--- config.mk ---
export PLATFORM = asap7
export DESIGN_NAME = ac97_frame_rx
export DESIGN_NICKNAME = d
export VERILOG_FILES = /design/src/rtl/ac97_pkg.sv /design/src/rtl/ac97_frame_rx.sv
export SDC_FILE = /design/constraint.sdc
export NUM_CORES = 1
export LEC_CHECK = 0
export ABC_AREA = 1
export CAP_MARGIN = 30
export CORE_MARGIN = 1
export CORE_UTILIZATION = 39
export CORNER = TC
export CTS_CLUSTER_SIZE = 40
export DETAILED_ROUTE_END_ITERATION = 7
export DONT_BUFFER_PORTS = 1
export PLACE_DENSITY = 0.67
export SLEW_MARGIN = 5
export SYNTH_ARGS = -nofsm -noshare
export SYNTH_HDL_FRONTEND = slang
export SYNTH_SLANG_ARGS = --single-unit
--- constraint.sdc ---
# times in ps, capacitances in fF
create_clock -name clock -period 420 [get_ports clock]
set_input_delay 63 -clock clock [delete_from_list [all_inputs] [get_ports clock]]
set_output_delay 63 -clock clock [all_outputs]
set_load 10 [all_outputs]
--- src/rtl/ac97_pkg.sv ---
// Shared AC-link constants: frame/slot geometry, tag bit positions, and
// the receive FSM encoding. Also used by the command/PCM transmitter.
package ac97_pkg;

  localparam int FRAME_BITS = 256;
  localparam int SLOT0_BITS = 16;
  localparam int SLOT_BITS  = 20;

  localparam int TAG_READY = 15;
  localparam int TAG_SLOT1 = 14;
  localparam int TAG_SLOT2 = 13;
  localparam int TAG_SLOT3 = 12;
  localparam int TAG_SLOT4 = 11;

  // Frame bit index of the first bit of slot n (n >= 1).
  function automatic int slot_first(input int n);
    return SLOT0_BITS + SLOT_BITS * (n - 1);
  endfunction

  // Frame bit index of the final (LSB) bit of slot n (n >= 1).
  function automatic logic [7:0] slot_last(input int n);
    return 8'(slot_first(n) + SLOT_BITS - 1);
  endfunction

  localparam logic [7:0] TAG_LAST   = 8'(SLOT0_BITS - 1);
  localparam logic [7:0] SLOT1_LAST = slot_last(1);
  localparam logic [7:0] SLOT2_LAST = slot_last(2);
  localparam logic [7:0] SLOT3_LAST = slot_last(3);
  localparam logic [7:0] SLOT4_LAST = slot_last(4);

  typedef enum logic {
    ST_IDLE = 1'b0,
    ST_RX   = 1'b1
  } rx_state_e;

endpackage

--- src/rtl/ac97_frame_rx.sv ---
// AC-link receiver: deserialises SDATA_IN framed by SYNC, publishes tag,
// status readback and capture PCM. Optional AC97_RX_ERRCNT_EN adds err_count.
module ac97_frame_rx
  import ac97_pkg::*;
#(
  parameter int SAMPLE_W = 20
) (
  input  logic                clock,
  input  logic                reset_n,
  input  logic                sync,
  input  logic                sdata_in,
  output logic                ready,
  output logic                codec_ready,
  output logic                status_valid,
  output logic [7:0]          status_address,
  output logic [15:0]         status_data,
  output logic                sample_valid,
  output logic [SAMPLE_W-1:0] left_in,
  output logic [SAMPLE_W-1:0] right_in,
  output logic                frame_err
`ifdef AC97_RX_ERRCNT_EN
  ,
  output logic [7:0]          err_count
`endif
);

  // Handshake: ready, status_valid, sample_valid and frame_err are single-cycle
  // strobes with no back-pressure; data outputs stay stable between publishes.

  rx_state_e             state_q, state_d;
  logic [7:0]            cnt_q, cnt_d;
  logic                  sync_prev_q, sync_prev_d;
  logic [SLOT_BITS-1:0]  shift_q, shift_d;
  logic [15:0]           tag_q, tag_d;
  logic [SLOT_BITS-1:0]  slot1_q, slot1_d;
  logic [SLOT_BITS-1:0]  slot2_q, slot2_d;
  logic [SLOT_BITS-1:0]  slot3_q, slot3_d;
  logic [SLOT_BITS-1:0]  slot4_q, slot4_d;

  logic                  ready_q, ready_d;
  logic                  codec_ready_q, codec_ready_d;
  logic                  status_valid_q, status_valid_d;
  logic [7:0]            status_address_q, status_address_d;
  logic [15:0]           status_data_q, status_data_d;
  logic                  sample_valid_q, sample_valid_d;
  logic [SAMPLE_W-1:0]   left_q, left_d;
  logic [SAMPLE_W-1:0]   right_q, right_d;
  logic                  frame_err_q, frame_err_d;
`ifdef AC97_RX_ERRCNT_EN
  logic [7:0]            err_cnt_q, err_cnt_d;
`endif

  logic                  sync_rise;
  logic [SLOT_BITS-1:0]  shift_in;
  logic                  publish;
  logic                  lost_align;

  assign sync_rise = sync & ~sync_prev_q;
  assign shift_in  = {shift_q[SLOT_BITS-2:0], sdata_in};

  always_comb begin
    state_d          = state_q;
    cnt_d            = cnt_q;
    sync_prev_d      = sync;
    shift_d          = shift_in;
    tag_d            = tag_q;
    slot1_d          = slot1_q;
    slot2_d          = slot2_q;
    slot3_d          = slot3_q;
    slot4_d          = slot4_q;
    ready_d          = 1'b0;
    codec_ready_d    = codec_ready_q;
    status_valid_d   = 1'b0;
    status_address_d = status_address_q;
    status_data_d    = status_data_q;
    sample_valid_d   = 1'b0;
    left_d           = left_q;
    right_d          = right_q;
    frame_err_d      = 1'b0;
    publish          = 1'b0;
    lost_align       = 1'b0;

    case (state_q)
      ST_IDLE: begin
        if (sync_rise) begin
          state_d = ST_RX;
          cnt_d   = 8'd1;
        end
      end
      ST_RX: begin
        if (cnt_q == 8'd0) begin
          // Counter only wraps to 0 after bit 255, so a frame is complete here.
          publish = 1'b1;
          if (sync_rise) begin
            cnt_d = 8'd1;
          end else begin
            lost_align = 1'b1;
            state_d    = ST_IDLE;
          end
        end else if (sync_rise) begin
          frame_err_d = 1'b1;
          cnt_d       = 8'd1;
        end else begin
          cnt_d = cnt_q + 8'd1;
          case (cnt_q)
            TAG_LAST:   tag_d   = shift_in[15:0];
            SLOT1_LAST: slot1_d = shift_in;
            SLOT2_LAST: slot2_d = shift_in;
            SLOT3_LAST: slot3_d = shift_in;
            SLOT4_LAST: slot4_d = shift_in;
            default: ;
          endcase
        end
      end
      default: state_d = ST_IDLE;
    endcase

    if (publish) begin
      ready_d       = 1'b1;
      codec_ready_d = tag_q[TAG_READY];
      if (tag_q[TAG_READY] & tag_q[TAG_SLOT1] & tag_q[TAG_SLOT2]) begin
        status_valid_d   = 1'b1;
        status_address_d = {1'b0, slot1_q[18:12]};
        status_data_d    = slot2_q[19:4];
      end
      if (tag_q[TAG_READY] & tag_q[TAG_SLOT3] & tag_q[TAG_SLOT4]) begin
        sample_valid_d = 1'b1;
        left_d         = slot3_q[SLOT_BITS-1 -: SAMPLE_W];
        right_d        = slot4_q[SLOT_BITS-1 -: SAMPLE_W];
      end
    end

`ifdef AC97_RX_ERRCNT_EN
    err_cnt_d = err_cnt_q;
    if ((frame_err_d | lost_align) && (err_cnt_q != 8'hFF)) begin
      err_cnt_d = err_cnt_q + 8'd1;
    end
`endif
  end

  always_ff @(posedge clock) begin
    if (!reset_n) begin
      state_q          <= ST_IDLE;
      cnt_q            <= '0;
      sync_prev_q      <= 1'b0;
      shift_q          <= '0;
      tag_q            <= '0;
      slot1_q          <= '0;
      slot2_q          <= '0;
      slot3_q          <= '0;
      slot4_q          <= '0;
      ready_q          <= 1'b0;
      codec_ready_q    <= 1'b0;
      status_valid_q   <= 1'b0;
      status_address_q <= '0;
      status_data_q    <= '0;
      sample_valid_q   <= 1'b0;
      left_q           <= '0;
      right_q          <= '0;
      frame_err_q      <= 1'b0;
`ifdef AC97_RX_ERRCNT_EN
      err_cnt_q        <= '0;
`endif
    end else begin
      state_q          <= state_d;
      cnt_q            <= cnt_d;
      sync_prev_q      <= sync_prev_d;
      shift_q          <= shift_d;
      tag_q            <= tag_d;
      slot1_q          <= slot1_d;
      slot2_q          <= slot2_d;
      slot3_q          <= slot3_d;
      slot4_q          <= slot4_d;
      ready_q          <= ready_d;
      codec_ready_q    <= codec_ready_d;
      status_valid_q   <= status_valid_d;
      status_address_q <= status_address_d;
      status_data_q    <= status_data_d;
      sample_valid_q   <= sample_valid_d;
      left_q           <= left_d;
      right_q          <= right_d;
      frame_err_q      <= frame_err_d;
`ifdef AC97_RX_ERRCNT_EN
      err_cnt_q        <= err_cnt_d;
`endif
    end
  end

  assign ready          = ready_q;
  assign codec_ready    = codec_ready_q;
  assign status_valid   = status_valid_q;
  assign status_address = status_address_q;
  assign status_data    = status_data_q;
  assign sample_valid   = sample_valid_q;
  assign left_in        = left_q;
  assign right_in       = right_q;
  assign frame_err      = frame_err_q;
`ifdef AC97_RX_ERRCNT_EN
  assign err_count      = err_cnt_q;
`endif

endmodule

==> impl_metrics.toml, run 1 <==
[final_layout]
nNetsFinal = 854
syn_to_final_growth_pct = 7.56
drive_gt1_frac = 0.188
fin_area_um2 = 121
layout_common_cells = "DFFHQNx1, INVx1, NAND2x1, AOI21x1, OAI21x1"
final_common_cell = "DFFHQNx1"
diodes = 0
fin_cells = 987
fillers = 1368

[setup_path]
reg2reg_to = "slot3_q[7]$_SDFFE_PN0P_"
end_kind = "flop"
crit_required_ps = 490
slowest_stage = "DFFHQNx1"
reg2reg_from = "cnt_q[0]$_SDFF_PN0_"
cp_max_fo = 16
critPathMaxStageDelay_ps = 81
cp-start-kind = "flop"
critPathArrivalTime_ps = 416
worstPathCellList = "NAND2x2 -> NOR2x1 -> AOI21x1 -> NAND3x2 -> BUFx3 -> AND2x4 -> NOR2x2"
ff2ff_setup_slack_ps = 74
critical_path_class = "reg -> reg"
r2r_cells = 7

[logic_synthesis]
yosys.area_share.simple = 0.297
syn_avg_cell_area_um2 = 0.130
yosys-top-cells-area = "DFFHQNx1, NAND2x1, AOI21x1, OAI21x1, INVx1"
synthAdderAreaFrac = 0
seq_area_frac_synth = 0.428
yosys_register_bits = 165
syn_nets = 867
ys.warnings.count = 1
synth_comb_area_leader = "simple AND/OR/NAND/NOR gates"
synth.top_cell.area_share = 0.428
netlist_area_um2 = 112
yosys.area.top_type = "DFFHQNx1"
synth-compound-area-share = 0.169
syn_inst = 863
yosysUniqueCellTypes = 24
synthXorXnorAreaFrac = 0

[sta]
grt_setup_unrepaired = "false"
worstMarginPinSlew_ps = 184
fmax_mhz = 2890
setup_viol = 0
post-route-period-util = 0.824
drv_slew = 0
slew_headroom = 0.425
final.setup.tns_ps = 0
period_needed_ps = 346
hold_viol = 0
skew_ps = 7.26

[place]
gp_congestion = 0.530
hpwl_mm = 1.24
placed_cells = 949
post_dp_cell_area_um2 = 113
io_buffer_count = 0

[clocking]
holdBufCountCts = 6
clock-sinks = 165
root_buffer = "BUFx4"
cts_setup_buffers = 0
tritoncts = "built"
htree_levels = 4
cts.clk_slew.worst_paths_ps = 17
clk_path_buf_depth = 2
clkLatencyLatePin_ps = 87
numCtsBuffers = 17

[global_route]
grt_pass1_wl_mm = 2.88
grt_overflow = 0
grt_pass1_vias = 5607
grt.total_usage = 0.0625
grt_start_max_net_pins = 53

[die]
fp.coreArea_um2 = 283
dieWidth_um = 19.0
row_count = 62
die_y_um = 19.0
start_util = 0.397
ios = 73
die_area_um2 = 360

[drt]
antenna_left = 0
dr.pass1.iters = 4
first_iter_violations = 109
via_per_inst = 6.05
drt-total-wl_mm = 1.76
drc = 0
wire_per_inst_um = 1.78
via_count = 5973

[pwr]
pwr_density_cell_nw_per_um2 = 8410
leakage_nw = 113
peakVddDrop_mv = 2.88
totalPowerFinal_mw = 1.02

[hold_path]
min_path_cells = 2
min_to = "cnt_q[0]$_SDFF_PN0_"
hp-start = "reset_n"
hp-class = "in -> reg"

[run_status]
status = "completed"

[flow_run]
drv_cap = 0
[through the flow]
stage	hold slack (ps)	util	setup slack, ps
finish	11.0	0.427	73.9
global placement	53.7	0.399	82.3
detailed placement	53.9	0.399	78.7
global route	8.53	0.427	65.1
floorplan	53.0	-	152
CTS	8.23	0.427	76.5
[worst max-delay path, delay by kind of cell, from the launching register on]
| kind | cells | cell delay [ps] |
|---|---|---|
| compound gates | 1 | 55 |
| buf+inv | 1 | 50 |
| flops | 1 | 81 |
| simple gates | 5 | 135 |
[power breakdown]
| group | leakage, nW | switching [mW] | total [mW] | internal [mW] |
|---|---|---|---|---|
| sequential | 36.1 | 0.00193 | 0.469 | 0.467 |
| combinational | 66.0 | 0.0239 | 0.0311 | 0.00717 |
| clock | 10.4 | 0.190 | 0.517 | 0.327 |
[worst max path at each step]
stage,cells after the start,to,start
detailed placement,7,slot3_q[7]$_SDFFE_PN0P_,cnt_q[0]$_SDFF_PN0_
global route,7,slot3_q[18]$_SDFFE_PN0P_,cnt_q[0]$_SDFF_PN0_
floorplan,7,slot3_q[0]$_SDFFE_PN0P_,cnt_q[1]$_SDFF_PN0_
global placement,7,slot3_q[10]$_SDFFE_PN0P_,cnt_q[0]$_SDFF_PN0_
CTS,7,slot3_q[7]$_SDFFE_PN0P_,cnt_q[0]$_SDFF_PN0_
finish,7,slot3_q[7]$_SDFFE_PN0P_,cnt_q[0]$_SDFF_PN0_
[routing by layer]
metal	track usage	wire, µm	up-vias
M1	-	-	2540
M2	0.143	740	3159
M3	0.122	839	212
M4	0.0259	127	62
M5	0.0154	52	0
M6	0	0	0
M7	0	0	-
[registers in the layout, indices dropped and copies added (netlist names), 8 cells and up]
register and flops:
slot2_q 16, right_in 20, slot4_q 20, slot3_q 20, shift_q 19, status_data 16, cnt_q 8, left_in 20
[cells in the mapped netlist, drive strengths merged]
cell	count
AOI211	1
AND3	10
AO21	2
NAND2	164
TIELO	1
AOI21	86
BUF	49
OAI21	65
NAND3	5
NOR3	2
INV	165
OA211	1
OR4	1
NOR2	84
OA21	9
AND2	53
DFFHQN	165
[area by class of cell]
| cell class | count | area [µm²] | share of cell area |
|---|---|---|---|
| inverters | 165 | 7.28 | 0.0602 |
| multi-input cells | 483 | 52.4 | 0.434 |
| clock inverters | 6 | 1.24 | 0.0102 |
| repair buffers | 17 | 1.91 | 0.0158 |
| tie cells | 1 | 0.0437 | 0.000362 |
| well taps | 124 | 3.62 | 0.0299 |
| clock buffers | 26 | 6.28 | 0.0520 |
| flip-flops and latches | 165 | 48.1 | 0.398 |
[cells by family (layout without fill, tap and decap cells)]
group | Yosys count | count (layout)
buffers and inverters | 214 | 214
AOI/OAI and AO/OA | 164 | 164
other | 1 | 1
DFF | 165 | 165
and+or+nand+nor | 319 | 319
No activity file was read; power rests on OpenSTA's default activity.
==> inputs of run 2 (changes only) <==
PLACE_DENSITY = 0.69   (was 0.67)
clock period = 290 ps   (was 420 ps; I/O delays follow)
==> impl_metrics.toml, run 2 (synthesized netlist as in run 1, its figures left out) <==
[run_status]
status = "completed"

[sta]
worstMarginPinSlew_ps = 201
fmax_mhz = 3560
hold_viol = 0
final.setup.tns_ps = 0
slew_headroom = 0.372
period_needed_ps = 281
drv_slew = 0
grt_setup_unrepaired = "false"
post-route-period-util = 0.968
setup_viol = 0
skew_ps = 6.53

[clocking]
root_buffer = "BUFx4"
clk_path_buf_depth = 2
numCtsBuffers = 17
clock-sinks = 165
tritoncts = "built"
clkLatencyLatePin_ps = 86
cts.clk_slew.worst_paths_ps = 17
htree_levels = 4

[setup_path]
critPathArrivalTime_ps = 355
critical_path_class = "reg -> reg"
end_kind = "flop"
cp_max_fo = 17
crit_required_ps = 364
cp-start-kind = "flop"

[die]
dieWidth_um = 19.0
start_util = 0.397
fp.coreArea_um2 = 283
die_y_um = 19.0
row_count = 62
die_area_um2 = 360
ios = 73

[global_route]
grt_start_max_net_pins = 97
grt_pass1_vias = 5798
grt.total_usage = 0.0624
grt_overflow = 0
grt_pass1_wl_mm = 2.89

[pwr]
pwr_density_cell_nw_per_um2 = 11300
internal_power_mw = 1.07
p_sw_uw = 316
comb_power_share = 0.035
power_frac_clock = 0.476
swShare = 0.227
power_frac_seq = 0.489
peakVddDrop_mv = 3.48
leakage_nw = 117

[flow_run]
drv_cap = 0

[drt]
via_per_inst = 6.02
antenna_left = 0
drt-total-wl_mm = 1.75
first_iter_violations = 141
wire_per_inst_um = 1.74
via_count = 6073
dr.pass1.iters = 4
drc = 0

[final_layout]
nNetsFinal = 875
syn_to_final_growth_pct = 8.82
layout_common_cells = "INVx1, DFFHQNx1, NAND2x1, AOI21x1, OAI21x1"
diodes = 0
drive_gt1_frac = 0.210
fin_area_um2 = 122
fillers = 1350
fin_util = 0.432

[hold_path]
hp-class = "in -> reg"

[place]
post_dp_cell_area_um2 = 115
io_buffer_count = 0
hpwl_mm = 1.27
gp_congestion = 0.545
run 2: changes by cell type in the layout (fill, tap and decap cells not counted), moves of 2 or more:
cell and delta:
BUFx2 +2, DFFHQNx2 +2, DFFHQNx1 -2, INVx6 +2
BUFx3 +13, INVx3 +4, BUFx6f +4
run 2: path summary, 6_finish.rpt:
| kind | slack (ps) | startpoint | to | depth (start not counted) |
|---|---|---|---|---|
| setup / recovery | 9 | cnt_q[6]$_SDFF_PN0_ | status_data[4]$_SDFFE_PN0P_ | 9 |
| hold / removal | 8 | sdata_in | slot4_q[0]$_SDFFE_PN0P_ | 4 |
| setup reg to reg | 9 | cnt_q[6]$_SDFF_PN0_ | status_data[4]$_SDFFE_PN0P_ | 9 |
| hold reg to reg | 48 | shift_q[4]$_SDFF_PN0_ | shift_q[5]$_SDFF_PN0_ | 1 |
run 2: layout make-up:
class                      count  area [µm²]  share of cell area
tie                            1      0.0437            0.000358
clock inverter                10        1.34              0.0110
multi-input combinational    483        52.5               0.429
sequential                   165        48.1               0.394
timing repair buffer          38        4.42              0.0361
tap                          124        3.62              0.0296
clock buffer                  22        5.00              0.0409
inverter                     165        7.28              0.0595
run 2: critical path, stage by stage (launching register included):
cell,delay [ps]
DFFHQNx1,65
NAND2x1,31
NOR2x2,19
NAND2x1,22
NOR2x2,19
BUFx6f,27
AND2x2,22
BUFx6f,27
NAND2x1,20
AOI21x1,11
run 2: power groups by stage:
| stage | Combinational, mW | Sequential, mW | Clock [mW] |
|---|---|---|---|
| floorplan | 0.0440 | 0.701 | 0 |
| global placement | 0.0379 | 0.703 | 0 |
| detailed placement | 0.0380 | 0.703 | 0 |
| CTS | 0.0470 | 0.680 | 0.668 |
| global route | 0.0510 | 0.677 | 0.688 |
| finish | 0.0485 | 0.678 | 0.661 |
run 2: metal layers:
metal	wire (µm)	share of wire	global-route usage	vias up
M7	0	0	0	-
M6	0	0	0	0
M5	48	0.027	0.0146	0
M4	129	0.074	0.0262	61
M3	839	0.48	0.121	182
M2	733	0.42	0.144	3248
M1	-	-	-	2582
run 2: metrics by stage:
step | setup slack (ps) | total power, mW | cells | hold slack, ps
floorplan | 22.1 | 0.745 | 863 | 50.5
global placement | 6.54 | 0.741 | 963 | 50.9
detailed placement | 4.61 | 0.741 | 963 | 50.9
CTS | 4.24 | 1.39 | 1003 | 6.23
global route | 0.216 | 1.42 | 1008 | 5.26
finish | 9.27 | 1.39 | 1008 | 8.50
run 2: timing repair:
action,in CTS,in global routing
hold buffers,8,0
endpoints found under the hold margin,63,0
setup buffers,0,5
pin swaps,0,3
setup endpoints to repair,9,44
==> inputs of run 3 (changes only) <==
ABC_AREA = not set   (was 1)
CTS_CLUSTER_DIAMETER = 5   (was not set)
TNS_END_PERCENT = 1   (was not set)
==> impl_metrics.toml, run 3 <==
[sta]
hold_viol = 0
final.setup.tns_ps = 0
fmax_mhz = 3530
drv_slew = 0
slew_headroom = 0.524
worstMarginPinSlew_ps = 152
setup_viol = 0
skew_ps = 10.7
grt_setup_unrepaired = "false"
period_needed_ps = 283
post-route-period-util = 0.977

[logic_synthesis]
netlist_area_um2 = 95.3
ys.warnings.count = 1
syn_avg_cell_area_um2 = 0.130
synth.top_cell.area_share = 0.505
synth_common_cells = "DFFHQNx1, INVx1, OA211x2, AO21x1, BUFx2"
ys.flop_type = "DFFHQNx1"
syn_inst = 731
yosys.area.top_type = "DFFHQNx1"
synth_most_common_cell = "DFFHQNx1"
syn_nets = 735
seq_area_frac_synth = 0.505
yosysUniqueCellTypes = 27
yosys_register_bits = 165
yosys-top-cells-area = "DFFHQNx1, OA211x2, AO21x1, INVx1, BUFx2"
ys_async_sr_fraction = 0

[setup_path]
critPathArrivalTime_ps = 362
crit_required_ps = 368
critical_path_class = "reg -> reg"
cp-start-kind = "flop"
end_kind = "flop"
cp_max_fo = 25

[clocking]
tritoncts = "built"
root_buffer = "BUFx4"
clk_path_buf_depth = 2
clock-sinks = 165
numCtsBuffers = 17
cts_setup_buffers = 0
cts.clk_slew.worst_paths_ps = 17
holdBufCountCts = 10
clkLatencyLatePin_ps = 90
htree_levels = 4

[hold_path]
hp-class = "in -> reg"

[run_status]
status = "completed"

[drt]
drt-total-wl_mm = 1.86
via_count = 6134
dr.pass1.iters = 4
via_per_inst = 7.06
first_iter_violations = 215
wire_per_inst_um = 2.14
antenna_left = 0
drc = 0

[die]
die_area_um2 = 311
row_count = 57
dieWidth_um = 17.6
fp.coreArea_um2 = 240
die_y_um = 17.6
start_util = 0.397
ios = 73

[global_route]
grt_overflow = 0
grt_pass1_wl_mm = 2.83
grt_start_max_net_pins = 92
grt_pass1_vias = 5446
grt.total_usage = 0.0727

[flow_run]
drv_cap = 0

[final_layout]
final_common_cell = "DFFHQNx1"
layout_common_cells = "DFFHQNx1, INVx1, OA211x2, AO21x1, BUFx3"
nNetsFinal = 746
drive_gt1_frac = 0.326
fin_util = 0.434
syn_to_final_growth_pct = 9.33
diodes = 0

[pwr]
pwr_density_cell_nw_per_um2 = 13000
peakVddDrop_mv = 5.38
leakage_nw = 108

[place]
hpwl_mm = 1.21
gp_congestion = 0.525
io_buffer_count = 0
-- run 3: per-stage QoR --
step / hold slack, ps / cell area, µm² / total power [mW] / setup slack (ps) / instances
2_1_floorplan: 50.5 / 95.3 / 0.722 / 12.9 / 731
3_3_place_gp: 51.1 / 97.5 / 0.714 / 20.1 / 827
3_5_place_dp: 51.3 / 97.5 / 0.714 / 18.4 / 827
4_1_cts: 11.4 / 104 / 1.36 / 15.7 / 869
5_1_grt: 9.94 / 104 / 1.38 / 1.39 / 869
6_report: 5.56 / 104 / 1.36 / 6.60 / 869
-- run 3: area by class of cell --
class	count	area, µm²
clock inverters	7	0.612
flip-flops and latches	165	48.1
clock buffers	25	5.31
well taps	114	3.32
multi-input cells	343	34.9
inverters	162	7.09
tie cells	1	0.0437
repair buffers	52	4.80
fillers	1143	136
-- run 3: critical path, stage by stage (launching register included) --
cell and delay, ps:
DFFHQNx1 54, BUFx3 29, OR5x1 70, OR2x6 46
OA211x2 39, AO21x1 23
-- run 3: power by group --
group | switching (mW) | internal, mW
Combinational | 0.0159 | 0.00756
Sequential | 0.00145 | 0.677
Clock | 0.261 | 0.395
-- run 3: cells by family after synthesis --
group                  share of synthesized area
flip-flops                                 0.505
other                                   0.000459
AND/OR/NAND/NOR                           0.0958
buffers and inverters                      0.128
AO/OA/AOI/OAI                              0.267
XOR/XNOR                                 0.00337
-- run 3: final timing paths --
kind / startpoint / to / slack (ps) / cells past startpoint
min: reset_n / sample_valid$_SDFF_PN0_ / 6 / 2
max: cnt_q[2]$_SDFF_PN0_ / slot4_q[0]$_SDFFE_PN0P_ / 7 / 5
min reg2reg: shift_q[1]$_SDFF_PN0_ / shift_q[2]$_SDFF_PN0_ / 63 / 2
max reg2reg: cnt_q[2]$_SDFF_PN0_ / slot4_q[0]$_SDFFE_PN0P_ / 7 / 5
-- run 3: per-layer routing --
layer | GRT usage | wire length (µm) | up-vias
M2 | 0.173 | 772 | 3326
M3 | 0.134 | 863 | 303
M6 | 0 | 0 | 0
M1 | - | - | 2447
M4 | 0.0327 | 176 | 58
M7 | 0 | 0 | -
M5 | 0.0177 | 47 | 0
